**config.mk**
```make
export PLATFORM = asap7
export DESIGN_NAME = pdm_demod
export DESIGN_NICKNAME = d
export VERILOG_FILES = /design/src/rtl/pdm_demod_pkg.sv /design/src/rtl/pdm_demod_cic_integrator.sv /design/src/rtl/pdm_demod.sv
export SDC_FILE = /design/constraint.sdc
export NUM_CORES = 1
export LEC_CHECK = 0
export BUFFER_PORTS_ARGS = -buffer_cell BUFx2_ASAP7_75t_R
export CORE_ASPECT_RATIO = 1.4
export CORE_MARGIN = 1
export CORE_UTILIZATION = 40
export CORNER = TC
export DETAILED_ROUTE_END_ITERATION = 6
export SLEW_MARGIN = 20
export SYNTH_ARGS = -nofsm -noshare
export SYNTH_HDL_FRONTEND = slang
export SYNTH_SLANG_ARGS = --single-unit
```
**constraint.sdc**
```tcl
# times in ps, capacitances in fF
create_clock -name clk -period 750 [get_ports clk]
set_clock_uncertainty 10 [all_clocks]
set_input_delay 37.5 -clock clk [delete_from_list [all_inputs] [get_ports clk]]
set_output_delay 37.5 -clock clk [all_outputs]
set_load 1 [all_outputs]
```
**src/rtl/pdm_demod_pkg.sv**
```systemverilog
`default_nettype none
// +----------------------------------------------------------------------------+
// | Module      : pdm_pkg                                                      |
// | Description : Definitions shared by the PDM modulator and demodulator:     |
// |               sample width, CIC order, accumulator width helper and the    |
// |               demodulator warm-up state encoding.                          |
// | Revision    : 1.0 - initial release                                        |
// +----------------------------------------------------------------------------+
package pdm_pkg;

  // Sample width common to the modulator input and the demodulator output.
  localparam int PDM_WIDTH = 10;

  // Number of integrator / comb pairs in the decimator.
  localparam int CIC_ORDER = 2;

  // An order-2 CIC with ratio 2^dec_log2 has a DC gain of 2^(2*dec_log2);
  // one extra bit holds the full-scale value itself.
  function automatic int cic_acc_width(input int dec_log2);
    return 2 * dec_log2 + 1;
  endfunction

  // Warm-up sequencing: the first two decimated results are discarded
  // because the comb delays still hold reset state.
  typedef enum logic [1:0] {
    WU_FLUSH0 = 2'd0,
    WU_FLUSH1 = 2'd1,
    WU_RUN    = 2'd2
  } warm_state_e;

endpackage
`default_nettype wire

```
**src/rtl/pdm_demod_cic_integrator.sv**
```systemverilog
`default_nettype none
// +----------------------------------------------------------------------------+
// | Module      : cic_integrator                                               |
// | Description : One CIC integrator stage. Adds in_i to the accumulator on    |
// |               enabled cycles; the sum wraps modulo 2^AW by design.         |
// | Ports       : clk, rst (sync, active-high), en_i (accumulate strobe),      |
// |               in_i (AW-bit addend), acc_o (registered accumulator).        |
// | Revision    : 1.0 - initial release                                        |
// +----------------------------------------------------------------------------+
module cic_integrator #(
  parameter int AW = 11
) (
  input  logic          clk,
  input  logic          rst,
  input  logic          en_i,
  input  logic [AW-1:0] in_i,
  output logic [AW-1:0] acc_o
);

  logic [AW-1:0] acc_q;
  logic [AW-1:0] acc_d;

  // Modular wrap is what makes the comb differences come out exact.
  assign acc_d = acc_q + in_i;

  always_ff @(posedge clk) begin
    if (rst) begin
      acc_q <= '0;
    end else if (en_i) begin
      acc_q <= acc_d;
    end
  end

  assign acc_o = acc_q;

endmodule
`default_nettype wire

```
**src/rtl/pdm_demod.sv**
```systemverilog
`default_nettype none
// +----------------------------------------------------------------------------+
// | Module      : pdm_demod                                                    |
// | Description : PDM bit stream to WIDTH-bit unsigned sample. Second-order    |
// |               CIC decimator, ratio R = 2^DEC_LOG2, followed by a right     |
// |               shift and saturation to the output width.                    |
// | Ports       : clk, rst (sync, active-high)                                 |
// |               din        - PDM bit, consumed when din_en = 1               |
// |               din_en     - bit strobe                                      |
// |               dout       - decoded sample, updated with dout_valid         |
// |               dout_valid - one-cycle pulse per R enabled bits              |
// |               settled    - high once the warm-up outputs have flushed      |
// | Revision    : 1.0 - initial release                                        |
// +----------------------------------------------------------------------------+
module pdm_demod
  import pdm_pkg::*;
#(
  parameter int WIDTH    = PDM_WIDTH,
  parameter int DEC_LOG2 = 5,
  parameter int SYNC_IN  = 1
) (
  input  logic             clk,
  input  logic             rst,
  input  logic             din,
  input  logic             din_en,
  output logic [WIDTH-1:0] dout,
  output logic             dout_valid,
  output logic             settled
);

  localparam int AW    = cic_acc_width(DEC_LOG2);
  localparam int SHIFT = 2 * DEC_LOG2 - WIDTH;

  // Largest representable output, widened to the accumulator width.
  localparam logic [AW-1:0] Y_MAX = {{(AW - WIDTH){1'b0}}, {WIDTH{1'b1}}};

  // ---------------------------------------------------------------------------
  // Input conditioning. The strobe travels through the same two flops as the
  // data so each bit stays paired with its own enable.
  // ---------------------------------------------------------------------------
  logic bit_s;
  logic bit_en_s;

  generate
    if (SYNC_IN != 0) begin : g_sync
      logic [1:0] din_sync_q;
      logic [1:0] en_sync_q;

      always_ff @(posedge clk) begin
        if (rst) begin
          din_sync_q <= '0;
          en_sync_q  <= '0;
        end else begin
          din_sync_q <= {din_sync_q[0], din};
          en_sync_q  <= {en_sync_q[0], din_en};
        end
      end

      assign bit_s    = din_sync_q[1];
      assign bit_en_s = en_sync_q[1];
    end else begin : g_nosync
      assign bit_s    = din;
      assign bit_en_s = din_en;
    end
  endgenerate

  // ---------------------------------------------------------------------------
  // Integrators. Stage 2 accumulates the value stage 1 is about to hold
  // (i1 + x), so there is no pipeline bubble between the stages.
  // ---------------------------------------------------------------------------
  logic [AW-1:0] x_ext;
  logic [AW-1:0] i1_acc;
  logic [AW-1:0] i1_next;
  logic [AW-1:0] i2_acc;

  assign x_ext   = {{(AW - 1){1'b0}}, bit_s};
  assign i1_next = i1_acc + x_ext;

  cic_integrator #(
    .AW (AW)
  ) u_int1 (
    .clk   (clk),
    .rst   (rst),
    .en_i  (bit_en_s),
    .in_i  (x_ext),
    .acc_o (i1_acc)
  );

  cic_integrator #(
    .AW (AW)
  ) u_int2 (
    .clk   (clk),
    .rst   (rst),
    .en_i  (bit_en_s),
    .in_i  (i1_next),
    .acc_o (i2_acc)
  );

  // ---------------------------------------------------------------------------
  // Decimation counter. The strobe is registered, so on the cycle it is high
  // i2 already includes the R-th bit of the period.
  // ---------------------------------------------------------------------------
  logic [DEC_LOG2-1:0] dcnt_q;
  logic                dec_stb_q;

  always_ff @(posedge clk) begin
    if (rst) begin
      dcnt_q    <= '0;
      dec_stb_q <= 1'b0;
    end else begin
      dec_stb_q <= bit_en_s && (dcnt_q == {DEC_LOG2{1'b1}});
      if (bit_en_s) begin
        dcnt_q <= dcnt_q + 1'b1;
      end
    end
  end

  // ---------------------------------------------------------------------------
  // Comb stage, evaluated once per decimated sample.
  // ---------------------------------------------------------------------------
  logic [AW-1:0] i2_dly_q;
  logic [AW-1:0] c1_dly_q;
  logic [AW-1:0] c2_q;
  logic          comb_stb_q;
  logic [AW-1:0] c1_d;
  logic [AW-1:0] c2_d;

  assign c1_d = i2_acc - i2_dly_q;
  assign c2_d = c1_d - c1_dly_q;

  always_ff @(posedge clk) begin
    if (rst) begin
      i2_dly_q   <= '0;
      c1_dly_q   <= '0;
      c2_q       <= '0;
      comb_stb_q <= 1'b0;
    end else begin
      comb_stb_q <= dec_stb_q;
      if (dec_stb_q) begin
        i2_dly_q <= i2_acc;
        c1_dly_q <= c1_d;
        c2_q     <= c2_d;
      end
    end
  end

  // ---------------------------------------------------------------------------
  // Scaling and saturation. Only an all-ones window reaches R^2, one above
  // the largest WIDTH-bit code.
  // ---------------------------------------------------------------------------
  logic [AW-1:0]    y_scaled;
  logic [WIDTH-1:0] dout_d;

  assign y_scaled = c2_q >> SHIFT;
  assign dout_d   = (y_scaled > Y_MAX) ? {WIDTH{1'b1}} : y_scaled[WIDTH-1:0];

  // ---------------------------------------------------------------------------
  // Warm-up sequencer and output register.
  // ---------------------------------------------------------------------------
  warm_state_e      warm_q;
  logic [WIDTH-1:0] dout_q;
  logic             dout_valid_q;
  logic             settled_q;

  always_ff @(posedge clk) begin
    if (rst) begin
      warm_q       <= WU_FLUSH0;
      dout_q       <= '0;
      dout_valid_q <= 1'b0;
      settled_q    <= 1'b0;
    end else begin
      dout_valid_q <= 1'b0;
      if (comb_stb_q) begin
        case (warm_q)
          WU_FLUSH0: warm_q <= WU_FLUSH1;
          WU_FLUSH1: warm_q <= WU_RUN;
          WU_RUN: begin
            dout_q       <= dout_d;
            dout_valid_q <= 1'b1;
            settled_q    <= 1'b1;
          end
          default:   warm_q <= WU_FLUSH0;
        endcase
      end
    end
  end

  assign dout       = dout_q;
  assign dout_valid = dout_valid_q;
  assign settled    = settled_q;

endmodule
`default_nettype wire

```
==> run summary, run 1 <==
For this run, the share of the core covered by cells in the final layout is 0.432. The startpoint identified for the worst hold timing path is din. The number of cells in the design after placement came out at 686. The final cell count without fillers came out at 706. The critical path is of the flip-flop to flip-flop type. The count of nets left with antenna violations after detail routing came out at 0.

The filler cells instantiated in the layout total 948. The routability-driven placement congestion ratio came out at 0.527. Among all stages on the critical path, the largest delay is contributed by FAx1. In this run the worst path has a maximum fanout of 8. The initial core utilization came out at 0.410.

The area enclosed by the die boundary came out at 255 um2. In this run the static leakage power is 84.3 nW. The number of hold-repair buffers added at the cts stage is 4.

The core area is 190 um2. Counting instances, the worst hold path has a depth of 4. Of the synthesized area, sequential elements account for 0.300. For this run, the number of Yosys warnings is 1. The worst-case hold slack came out at 11.9 ps. In this run, the number of DRC markers left after iteration 0 of detailed routing was 113. The number of cells upsized or downsized after cts is 0. The clock tree buffer depth is 2. The ratio of cells with drive above 1 in the final layout is 0.386. In the global route stage, overall resource usage came out at 0.0586.

The clock latency reported for the late side of the worst-skew pair is 65 ps. The boundary pin count came out at 16. The total nets after synthesis came out at 605. In this run the tightest slew margin relative to its limit is 0.348. The global routing stage identified its most utilized layer as M3.

The total clock buffers created by CTS came out at 9. The residual overflow from global routing is 0. The width of the chip is 13.8 um. The area growth from synthesis to layout came out at 5.36%. TritonCTS built the clock tree. The number of global-route vias before repair was 4639.

Dividing the synthesized area by the synthesized cell count gives 0.131 um2. The maximum frequency from static timing analysis is 1550 MHz. Data on the critical path arrives at its endpoint at 693 ps. The fraction of M3 tracks used by global routing is 0.137.

The post-CTS setup repair buffer count is 0. For the pin with the worst max-slew slack, the measured transition is 209 ps. The number of distinct library cells after synthesis came out at 47. The via count is 4805. The count of H-tree levels built during CTS is 3. The most used flip-flop cell after synthesis is DFFHQNx1. In this run, synthesis produced a sequential element count of 80. The worst register-to-register path has a setup slack of 106 ps. The floorplan row count came out at 60. The proportion of register bits with asynchronous set or reset after synthesis came out at 0. Input and output buffers added on the ports amount to 15. The delay of the slowest cell on the worst path is 87 ps. The most numerous cell type found on the critical path is FAx1. In the finished design, the share of the clock period the worst path needs comes to 0.858. The wire length reported by the detailed router came out at 1180 um. The mapped netlist covers 77.8 um2. Data on the critical path is required at its endpoint by 799 ps. Setup repair after global routing left no endpoint under its margin. The total of max-cap violations came out at 0. The number of clock sinks seen by CTS came out at 80. The M2 routing resource usage after global routing came out at 0.117. The hold violation total from the final report is 0.

Sorting the synthesized cells by area gives the leading types as DFFHQNx1, OA211x2, XNOR2x2, NAND2x1, AND3x1. The worst min-delay path category is primary input to flip-flop. The post-detailed-placement half-perimeter wirelength came out at 860 um. The biggest area consumer among synthesized cells is DFFHQNx1.

The critical path goes through NAND2x1, FAx1, FAx1, INVx1, FAx1, INVx1, FAx1, OA211x2, OA21x2, OA33x2, AO32x1, AOI211x1, AO22x1, AOI22x1, OA211x2, AO221x1. The total setup violations reported at the end of the flow is 0. The average routed wire per standard cell is 1.68 um.

The number of buffers and inverters on the critical path is 2. STA classifies the critical path endpoint as a flip-flop. The gate count of the mapped netlist is 593. The cell area power density came out at 3020 nW/um2. The startpoint identified for the worst register-to-register timing path is u_int2.acc_o[0]. The clock period could shrink to 644 ps. After layout, the design draws a total of 0.247 mW.

The flow ran to the end, and the final reports show no timing, DRC or antenna violations. The area share of the leading cell type in the synthesized netlist came out at 0.300. The number of cells on the worst reg-to-reg path is 16.

The worst min-delay path endpoint is g_sync.din_sync_q[0]. The endpoint identified for the worst register-to-register timing path is c2_q[10]. In the routed design, unresolved DRC markers number 0.

In the global route stage, M4 resource usage came out at 0.0136. The largest net degree at the start of global routing came out at 62. The number of inserted diodes came out at 0. The max-slew violation total from the final report came to 0. STA classifies the critical path startpoint as a flip-flop.

The vertical die dimension came out at 18.5 um. The via density per instance came out at 6.81. The maximum VDD drop is 1440 uV. The net count of the finished layout came out at 593. The kind of cell adding the most delay to the critical path is compound AO/OA/AOI/OAI gates.

The first global-routing pass estimated 2040 um of wire. In this run the clock root is driven by a BUFx4. The detailed-router iteration count before antenna repair is 2. After clock tree synthesis, the clock-pin slew on the worst setup and hold paths is 28 ps. The final-layout setup total negative slack is 0 ps.
==> worst register-to-register path: stages (launching register included) <==
cell	delay, ps
DFFHQNx1	83
NAND2x1	33
FAx1	87
FAx1	38
INVx1	22
FAx1	20
INVx1	17
FAx1	45
OA211x2	60
OA21x2	20
OA33x2	39
AO32x1	35
AOI211x1	18
AO22x1	33
AOI22x1	16
OA211x2	33
AO221x1	31
==> state kept, by name, indices dropped and copies added, names as in the netlist <==
signal and flops:
c1_dly_q 11, c2_q 11, i2_dly_q 11, u_int1.acc_o 11
u_int2.acc_o 11, dout 10, dcnt_q 5, g_sync.din_sync_q 2
g_sync.en_sync_q 2, warm_q 2, comb_stb_q 1, dec_stb_q 1
dout_valid 1, settled 1
==> Yosys cell counts (2+ instances only) <==
cell      number
AND2x2        28
AND3x1        38
AND4x1         3
AND4x2         2
AO211x2        4
AO21x1        21
AO221x1        4
AO22x1         7
AO31x2         2
AO32x1         3
AO33x2         2
AOI211x1      15
AOI21x1        7
BUFx2         38
BUFx3          3
BUFx6f         3
DFFHQNx1      80
FAx1           8
INVx1         53
INVx2          2
MAJx2          8
NAND2x1       44
NAND3x1        2
NOR2x1        15
NOR3x1         2
OA211x2       40
OA21x2        21
OA22x2         2
OA31x2         6
OAI21x1       18
OR2x2         14
OR3x1         26
OR4x1          8
OR5x1          2
XNOR2x1        3
XNOR2x2       29
XOR2x2        20
==> worst max-delay path by stage <==
stage | start | end | slack, ps | depth (start not counted)
floorplan | u_int2.acc_o[1] | c2_q[10] | 156 | 16
global placement | u_int2.acc_o[0] | c2_q[10] | 118 | 16
detailed placement | u_int2.acc_o[0] | c2_q[10] | 105 | 16
CTS | u_int2.acc_o[0] | c2_q[10] | 103 | 16
global route | u_int2.acc_o[0] | c2_q[10] | 81 | 16
finish | u_int2.acc_o[0] | c2_q[10] | 106 | 16
==> layout make-up <==
type	count	area, um2	share of cell area
clock buffers	15	2.45	0.0299
clock inverters	1	0.102	0.00125
inverters	56	2.52	0.0308
multi-input cells	413	48.5	0.592
flip-flops and latches	80	23.3	0.285
well taps	120	3.50	0.0427
repair buffers	21	1.56	0.0190
==> report_power, final <==
group	internal, mW	leakage [nW]	switching (mW)
clock network	0.0660	3.56	0.0463
logic	0.00275	63.1	0.00501
registers	0.126	17.6	0.000961
==> stage by stage <==
step | instance area, um2 | setup slack (ps)
2_1_floorplan | 77.8 | 156
3_3_place_gp | 79.1 | 118
3_5_place_dp | 79.1 | 105
4_1_cts | 82.0 | 103
5_1_grt | 82.0 | 81.2
6_report | 82.0 | 106
==> cell families (layout without fill, tap and decap cells) <==
| family | Yosys count | in the layout | synth area share |
|---|---|---|---|
| xor+xnor | 52 | 52 | 0.108 |
| buf+inv | 100 | 93 | 0.0769 |
| fa+ha+maj | 16 | 16 | 0.0345 |
| compound gates | 158 | 158 | 0.261 |
| simple gates | 187 | 187 | 0.220 |
| flops | 80 | 80 | 0.300 |
==> metal layers <==
layer / wire [um] / vias to the layer above
M2: 465 / 2688
M3: 659 / 85
M7: 0 / -
M5: 19 / 0
M4: 39 / 19
M6: 0 / 0
M1: - / 2013
==> cells in the final DEF, fill, tap and decap left out, types with 4 or more instances in the layout <==
| master | count |
|---|---|
| DFFHQNx1 | 79 |
| XNOR2x2 | 29 |
| OR4x1 | 8 |
| AO21x1 | 21 |
| OR3x1 | 26 |
| OR2x2 | 14 |
| MAJx2 | 8 |
| XOR2x2 | 20 |
| BUFx2 | 22 |
| AND3x1 | 38 |
| AOI21x1 | 7 |
| OA21x2 | 21 |
| BUFx4 | 9 |
| OAI21x1 | 18 |
| AOI211x1 | 15 |
| AO221x1 | 4 |
| OA31x2 | 6 |
| AND2x2 | 28 |
| NAND2x1 | 44 |
| OA211x2 | 40 |
| INVx1 | 52 |
| AO22x1 | 7 |
| AO211x2 | 4 |
| NOR2x1 | 15 |
| FAx1 | 8 |
(Power assumes the default switching activity.)
==> run 2, diff against run 1 <==
--- a/config.mk
+++ b/config.mk
@@ -11,6 +11,7 @@
 export CORE_UTILIZATION = 40
 export CORNER = TC
 export DETAILED_ROUTE_END_ITERATION = 6
+export PLACE_DENSITY = 0.58
 export SLEW_MARGIN = 20
 export SYNTH_ARGS = -nofsm -noshare
 export SYNTH_HDL_FRONTEND = slang
==> run 2 against run 1 <==
  * First-iteration DRC count decreased by 24%
  * Sequential share of layout area increased by 0.081 points
  * Critical path depth is the same
  * Largest power group unchanged
  * Power shrank 7.6%
  * Final cell count is 0.14% higher
  * Combinational power grew 2%
  * Count of clock-buffer cells in the layout is 3 lower
  * Fmax rose by 0.62%
  * Largest cell class unchanged
  * Flip-flop and latch count stayed put
  * Sequential power hardly changed
  * Core utilization decreased by 0.12 points
  * Register-to-register slack improved by 4 ps
==> run summary, run 2 (synthesis gave the netlist of run 1 again) <==
The slack of the critical path is 110 ps (+4.00 ps). The maximum VDD drop was 1040 uV (-28%). The path class of the tightest hold or removal check is primary input to flip-flop. The clock root buffer master is BUFx4. The post-detailed-placement half-perimeter wirelength was 886 um (+3.0%). The via count is 4785 (-0.42%).

The max-slew violation total from the final report came out at 0 (unchanged). The count of H-tree levels built during CTS came out at 3 (unchanged). The switching portion of total power is 0.235 (+0.0234).

The delay of the slowest cell on the worst path is 86 ps (about the same). The total setup violations reported at the end of the flow came out at 0 (unchanged). The average routed wire per standard cell is 1.69 um (+0.62%). The net count of the finished layout is 594 (+0.17%). In this run the worst setup path begins at u_int2.acc_o[0]. Among the stages of the critical path, the cell type that occurs most often is FAx1.

The launch point of the worst reg-to-reg path is u_int2.acc_o[0]. The proportion of power drawn by combinational gates was 0.035 (+0.003). The minimum clock period came out at 640 ps (-4.00 ps). The ratio of cells with drive above 1 in the final layout is 0.385 (-0.000657). Traced cell by cell, the critical path runs through NAND2x1, FAx1, FAx1, INVx1, FAx1, INVx1, FAx1, OA211x2, OA21x2, OA33x2, AO32x1, AOI211x1, AO22x1, AOI22x1, OA211x2, AO221x1. The register clock-pin slew on the reported worst setup and hold paths came out at 26 ps (about the same). The portion of total power attributed to sequential cells came out at 0.556 (+0.042).

In the layout the commonest cells are DFFHQNx1, INVx1, NAND2x1. The first-pass GRT wire length is 2020 um (-1.2%). The number of global-route vias before repair came out at 4602 (-0.80%). The boundary pin count is 16 (unchanged).

The count of nets left with antenna violations after detail routing is 0 (unchanged). The routability-driven placement congestion ratio is 0.531 (+0.66%). The switching power came to 0.0536 mW (+2.6%). TritonCTS built the clock tree. The iteration-0 DRC count of the detailed router is 86 (-24%). The total of max-cap violations is 0 (unchanged). For this design, the slowest cell found on the critical path is FAx1.

The clock network fraction of total power came out at 0.409 (-0.045). The via density per instance came to 6.77 (-0.56%). The run finished with clean final reports. The library cell used most frequently in the layout, excluding fill and tap cells, is DFFHQNx1.

The startpoint of the lowest-slack hold path is din. The portion of the clock cycle consumed by the worst path in the final layout was 0.853 (-0.00533). The core area is 190 um2 (unchanged). The normalized max-slew margin is 0.545 (+0.197). The end-of-flow core utilization came to 0.430 (-0.00123). The total of buffers placed on input and output ports is 15 (unchanged). The maximum frequency from static timing analysis is 1560 MHz (+0.62%). The vertical die dimension was 18.5 um (unchanged).

The final-layout setup total negative slack came out at 0 ps (unchanged). The setup slack after placement came to 109 ps (+3.38 ps). The endpoint identified for the worst register-to-register timing path is c2_q[10]. The residual overflow from global routing is 0 (unchanged). The critical path data arrival time was 691 ps (-2 ps). The leakage power figure came out at 83.4 nW (-0.97%). The hold violation total from the final report came out at 0 (unchanged). The clock latency reported for the late side of the worst-skew pair was 67 ps (+2 ps).

The total DRC errors in the routed layout is 0 (unchanged). The final cell count without fillers is 707 (+0.14%). The design internal power is 0.175 mW (-10%). Setup repair after global routing left no endpoint under its margin. The wire length reported by the detailed router came out at 1190 um (+0.76%).

The setup path with the least slack is of type flip-flop to flip-flop. The cell area power density came to 2790 nW/um2 (-7.4%). The width of the chip is 13.8 um (unchanged). The measured slew at the worst slew-check pin came out at 146 ps (-63.1 ps). The number of inserted diodes came out at 0 (unchanged). The initial core utilization came out at 0.410 (unchanged). The cell area after layout came to 81.7 um2 (-0.28%). The maximum fanout along the worst path came out at 8 (unchanged). STA classifies the critical path startpoint as a flip-flop. The area occupied by multi-input gates was 48.5 um2 (unchanged). The detailed-router iteration count before antenna repair is 4 (+2).

The worst setup path is captured at a flip-flop. The area enclosed by the die boundary came out at 255 um2 (unchanged). The area occupied by registers came to 23.3 um2 (unchanged). The area growth from synthesis to layout is 5.06%. The cell depth of the worst flop-to-flop path is 16 (unchanged).

The clock tree buffer depth came out at 2 (unchanged). The depth of the worst hold-timing path is 4 (unchanged). The floorplan row count came out at 60 (unchanged).

The flop-to-flop setup slack is 110 ps (+4 ps). The largest net degree at the start of global routing is 42 (-32%). The global routing usage summed across all routing layers was 0.0587 (+0.000113). The worst min-delay path endpoint is g_sync.din_sync_q[0]. The data required time of the worst path is 802 ps (+2 ps). The number of cells in the design after placement is 687 (+0.15%). The total clock buffers created by CTS is 9 (unchanged). The number of fill cells is 953 (+0.53%). The number of clock sinks seen by CTS is 80 (unchanged). The post-CTS setup repair buffer count came out at 0 (unchanged). The instance area after placement is 79.2 um2 (about the same).
run 2: cell types whose count changed in the layout (fill, tap and decap cells not counted), sizes merged:
cell     before  now
CKINVDC       0    1
BUF          36   34
INV          57   59
run 2: worst max-delay path by stage:
stage | endpoint | slack, ps | cells past startpoint
floorplan | c2_q[10] | 156 | 16
global placement | c2_q[10] | 117 | 16
detailed placement | c2_q[10] | 109 | 16
CTS | c2_q[10] | 108 | 16
global route | c2_q[10] | 81 | 16
finish | c2_q[10] | 110 | 16
run 2: power groups by stage:
stage | combinational (mW) | sequential (mW) | clock (mW)
floorplan | 0.00775 | 0.132 | 0
global placement | 0.00772 | 0.133 | 0
detailed placement | 0.00777 | 0.133 | 0
CTS | 0.00815 | 0.127 | 0.0949
global route | 0.00852 | 0.127 | 0.0991
finish | 0.00795 | 0.127 | 0.0934
run 2: per-stage QoR:
stage	hold slack [ps]	power, mW
final	10.9	0.228
after global routing	7.10	0.235
after CTS	8.77	0.230
after detailed placement	37.3	0.140
after global placement	37.2	0.140
after floorplan	33.5	0.140
run 2: repair_timing:
item	4_1_cts	5_1_grt
endpoints found under the hold margin	2	0
resized for setup	0	0
hold buffers	4	0
setup endpoints to repair	0	0
run 2: metal layers:
metal / vias up / share of wire / wire (um) / global-route usage
M7: - / 0 / 0 / 0
M5: 0 / 0.018 / 21 / 0.0162
M6: 0 / 0 / 0 / 0
M3: 122 / 0.56 / 666 / 0.136
M4: 17 / 0.041 / 49 / 0.0138
M2: 2629 / 0.38 / 455 / 0.116
M1: 2017 / - / - / -
run 2: layout make-up:
cell class                      instances  share of cell area
Tap cell                              120              0.0428
Timing Repair Buffer                   22              0.0202
Clock inverter                          4             0.00696
Inverter                               56              0.0307
Sequential cell                        80               0.286
Multi-Input combinational cell        413               0.593
Clock buffer                           12              0.0205
run 2: critical path: cells and delay by family (launching register included):
kind	cells	cell delay [ps]
DFF	1	84
buffers and inverters	2	38
adders and majority gates	4	187
and+or+nand+nor	1	32
AOI/OAI and AO/OA	9	282
==> run 3, diff against run 2 <==
--- a/config.mk
+++ b/config.mk
@@ -10,9 +10,13 @@
 export CORE_MARGIN = 1
 export CORE_UTILIZATION = 40
 export CORNER = TC
+export CTS_CLUSTER_DIAMETER = 25
 export DETAILED_ROUTE_END_ITERATION = 6
 export PLACE_DENSITY = 0.58
+export SETUP_SLACK_MARGIN = 5.0
 export SLEW_MARGIN = 20
 export SYNTH_ARGS = -nofsm -noshare
 export SYNTH_HDL_FRONTEND = slang
+export SYNTH_HIERARCHICAL = 1
+export SYNTH_MINIMUM_KEEP_SIZE = 0
 export SYNTH_SLANG_ARGS = --single-unit
==> run 3 against run 2 <==
  * Critical path depth did not move
  * Non-clock buffer count rose by 3
  * Register-to-register slack improved by 59 ps
  * Clock power rose by 15%
  * Sequential power barely moved
  * Final area rose by 8.2%
  * Sequential share of layout area fell by 2.2 points
  * Power rose by 15%
  * Core utilization rose by 1.0 points
  * Largest power group unchanged
==> run summary, run 3 <==
The startpoint identified for the worst hold timing path is rst. The global routing usage summed across all routing layers was 0.0623 (+0.00362). The area occupied by registers came out at 23.3 um2 (unchanged). The number of hold-repair buffers added at the cts stage came to 5 (+1). The final cell count without fillers came to 792 (+12%). The total DRC errors in the routed layout is 0 (unchanged). The flow ran to the end, and the final reports show no timing, DRC or antenna violations. The kind of end point of the critical path is a flip-flop. The number of distinct library cells after synthesis is 44 (-6.4%).

The start-to-end type of the worst setup path is flip-flop to flip-flop. The proportion of register bits with asynchronous set or reset after synthesis is 0 (unchanged). The cell area after layout is 88.4 um2 (+8.2%).

The leakage power figure is 87.7 nW (+5.2%). The worst hold path belongs to the class primary input to flip-flop. DFFHQNx1 is the most common cell in the netlist.

The synthesis warning total came out at 34 (+33). The floorplan row count was 62 (+3.3%). The first-pass GRT wire length came out at 2210 um (+9.6%). The number of fill cells is 977 (+2.5%). The critical path goes through INVx2, NOR2x1, FAx1, INVx1, FAx1, INVx1, FAx1, FAx1, INVx1, MAJx2, MAJx2, MAJx2, OA211x2, OR5x1, AND4x1, OR3x1.

The largest net degree at the start of global routing came out at 54 (+29%). The cell type with the highest occurrence count on the critical path is FAx1. The cell depth of the worst flop-to-flop path is 16 (unchanged). The reg-to-reg critical path endpoint is c2_q[10]. On the critical path, the stage with the largest delay is an instance of DFFHQNx1.

The max-slew violation total from the final report came out at 0 (unchanged). The library cell used most frequently in the layout, excluding fill and tap cells, is DFFHQNx1. The depth of the worst hold-timing path is 3 (-1). The routability-driven placement congestion ratio is 0.526 (-1.0%). The final-layout setup total negative slack came out at 0 ps (unchanged). The average routed wire per standard cell is 1.63 um (-3.1%). The post-CTS setup repair buffer count came out at 0 (unchanged). The boundary pin count came out at 16 (unchanged).

The number of global-route vias before repair is 5109 (+11%). The maximum fanout along the worst path came to 7 (-1). The via count is 5236 (+9.4%).

Sorting the synthesized cells by how often they occur yields DFFHQNx1, INVx1, NAND2x1. The iteration-0 DRC count of the detailed router is 93 (+8.1%). The synthesized area per cell came out at 0.128 um2 (-2.4%). Setup repair after global routing left no endpoint under its margin. The area share of the leading cell type in the synthesized netlist is 0.287 (-0.0129). The measured slew at the worst slew-check pin is 169 ps (+23.1 ps).

The end-of-flow core utilization was 0.441 (+0.0101). The flop-to-flop setup slack came out at 170 ps (+59 ps). The clock latency reported for the late side of the worst-skew pair came out at 68 ps (about the same). The minimum clock period came to 580 ps (-59.5 ps). The total clock buffers created by CTS is 9 (unchanged). The clock tree buffer depth is 2 (unchanged). The number of inserted diodes was 0 (unchanged). In the post-synthesis netlist, the biggest area contributors are DFFHQNx1, XNOR2x2, OA211x2, NAND2x1, MAJx2. The vertical die dimension is 18.9 um (+2.0%). The sequential share of the synthesized area was 0.287 (-0.0129). The post-synthesis instance area is 81.3 um2 (+4.5%). The root buffer cell chosen for the clock tree is BUFx4. The count of H-tree levels built during CTS was 3 (unchanged).

The worst min-delay path endpoint is u_int1/acc_o[4]. The cell area power density is 2970 nW/um2 (+6.3%). The area occupied by multi-input gates came out at 51.7 um2 (+6.7%). The width of the chip is 14.0 um (+1.9%).

The overall power was 0.263 mW (+15%). The number of cells upsized or downsized after cts came out at 0 (unchanged). The delay of the slowest cell on the worst path was 67 ps (-18 ps). The area growth from synthesis to layout is 8.81%. The data required time of the worst path came out at 804 ps (+2 ps). The number of clock sinks seen by CTS came out at 80 (unchanged). The ratio of cells with drive above 1 in the final layout is 0.403 (+0.0177). The number of cells in the design after placement is 769 (+12%). The register clock-pin slew on the reported worst setup and hold paths is 29 ps (+3 ps). The core area was 201 um2 (+5.7%). The slack of the critical path came to 170 ps (+59.5 ps). The number of synthesized register bits is 80 (unchanged).

The area enclosed by the die boundary is 265 um2 (+3.9%). The wire length reported by the detailed router came out at 1290 um (+8.6%). In the synthesized netlist the dominant register cell turns out to be DFFHQNx1. The critical path data arrival time is 634 ps (-57 ps). The normalized max-slew margin is 0.473 (-0.0722). The total of buffers placed on input and output ports is 15 (unchanged). The post-detailed-placement half-perimeter wirelength came out at 929 um (+4.8%). The initial core utilization came out at 0.405 (-0.00478). The total of max-cap violations is 0 (unchanged). The instance area after placement came to 84.8 um2 (+7.1%).

The count of nets left with antenna violations after detail routing is 0 (unchanged). The launch point of the worst reg-to-reg path is u_int2/acc_o[0]. Of all cell types, the one taking the most synthesized area is DFFHQNx1.

The gate count of the mapped netlist came out at 635 (+7.1%). The worst-case hold slack is 6.13 ps (-4.79 ps). The setup slack after placement came out at 177 ps (+68.6 ps). The hold violation total from the final report is 0 (unchanged). The maximum VDD drop came out at 1070 uV (+2.6%).

The maximum frequency from static timing analysis is 1720 MHz (+10%). TritonCTS built the clock tree. The portion of the clock cycle consumed by the worst path in the final layout is 0.774 (-0.0793).

The via density per instance came to 6.61 (-2.3%). The total setup violations reported at the end of the flow came out at 0 (unchanged). The worst setup path is launched from a flip-flop. The net count of the finished layout was 673 (+13%). The residual overflow from global routing came out at 0 (unchanged). The detailed-router iteration count before antenna repair came out at 4 (unchanged). Leaving out fill and tap cells, the most frequent cells in the layout are DFFHQNx1, INVx1, NAND2x1.
## run 3: changes by cell type in the layout (fill, tap and decap cells not counted), sizes merged, moves of 6 or more
cell | before | now
AND2 | 28 | 34
AND3 | 38 | 32
AO21 | 21 | 13
AOI21 | 7 | 14
INV | 59 | 78
MAJ | 8 | 25
NAND2 | 44 | 55
OR3 | 26 | 18
TIELO | 0 | 27
XNOR2 | 32 | 45
## run 3: worst max-delay path by stage
stage,end,startpoint
after floorplan,c2_q[10],u_int2/acc_o[0]
after global placement,c2_q[10],u_int2/acc_o[0]
after detailed placement,c2_q[10],u_int2/acc_o[0]
after CTS,c2_q[10],u_int2/acc_o[0]
after global routing,c2_q[10],u_int2/acc_o[0]
final,c2_q[10],u_int2/acc_o[0]
## run 3: cell type report
cell class                 count  share of cell area
tie                           27              0.0134
clock inverter                 5              0.0134
inverter                      76              0.0406
clock buffer                  11              0.0203
sequential                    80               0.264
multi-input combinational    444               0.585
tap                          124              0.0409
timing repair buffer          25              0.0228
## run 3: per-layer routing
metal,track usage,share of wire,vias up,routed length (um)
M1,-,-,2181,-
M2,0.123,0.38,2926,492
M3,0.144,0.57,109,735
M4,0.0144,0.035,20,45
M5,0.0170,0.017,0,22
M6,0,0,0,0
M7,0,0,-,0
## run 3: cells by family after synthesis
group | Yosys count | share of synthesized area
AO/OA/AOI/OAI | 149 | 0.225
XOR/XNOR | 65 | 0.129
adder cells (fa/ha/maj) | 31 | 0.0554
buffers and inverters | 110 | 0.0761
flip-flops | 80 | 0.287
other | 1 | 0.000538
AND/OR/NAND/NOR | 199 | 0.227
## run 3: worst max-delay path: cells and delay by family (launching register included)
kind	cells	cell delay, ps
AOI/OAI and AO/OA	1	36
adders and majority gates	7	253
buffers and inverters	4	87
DFF	1	67
and+or+nand+nor	4	121
## run 3: where the power goes
group          switching, mW  total, mW  leakage [nW]  internal, mW
Combinational         0.0150     0.0271          66.9        0.0121
Sequential           0.00162      0.129          17.6         0.127
Clock                 0.0540      0.107          3.21        0.0529
Total                 0.0706      0.263          87.7         0.192
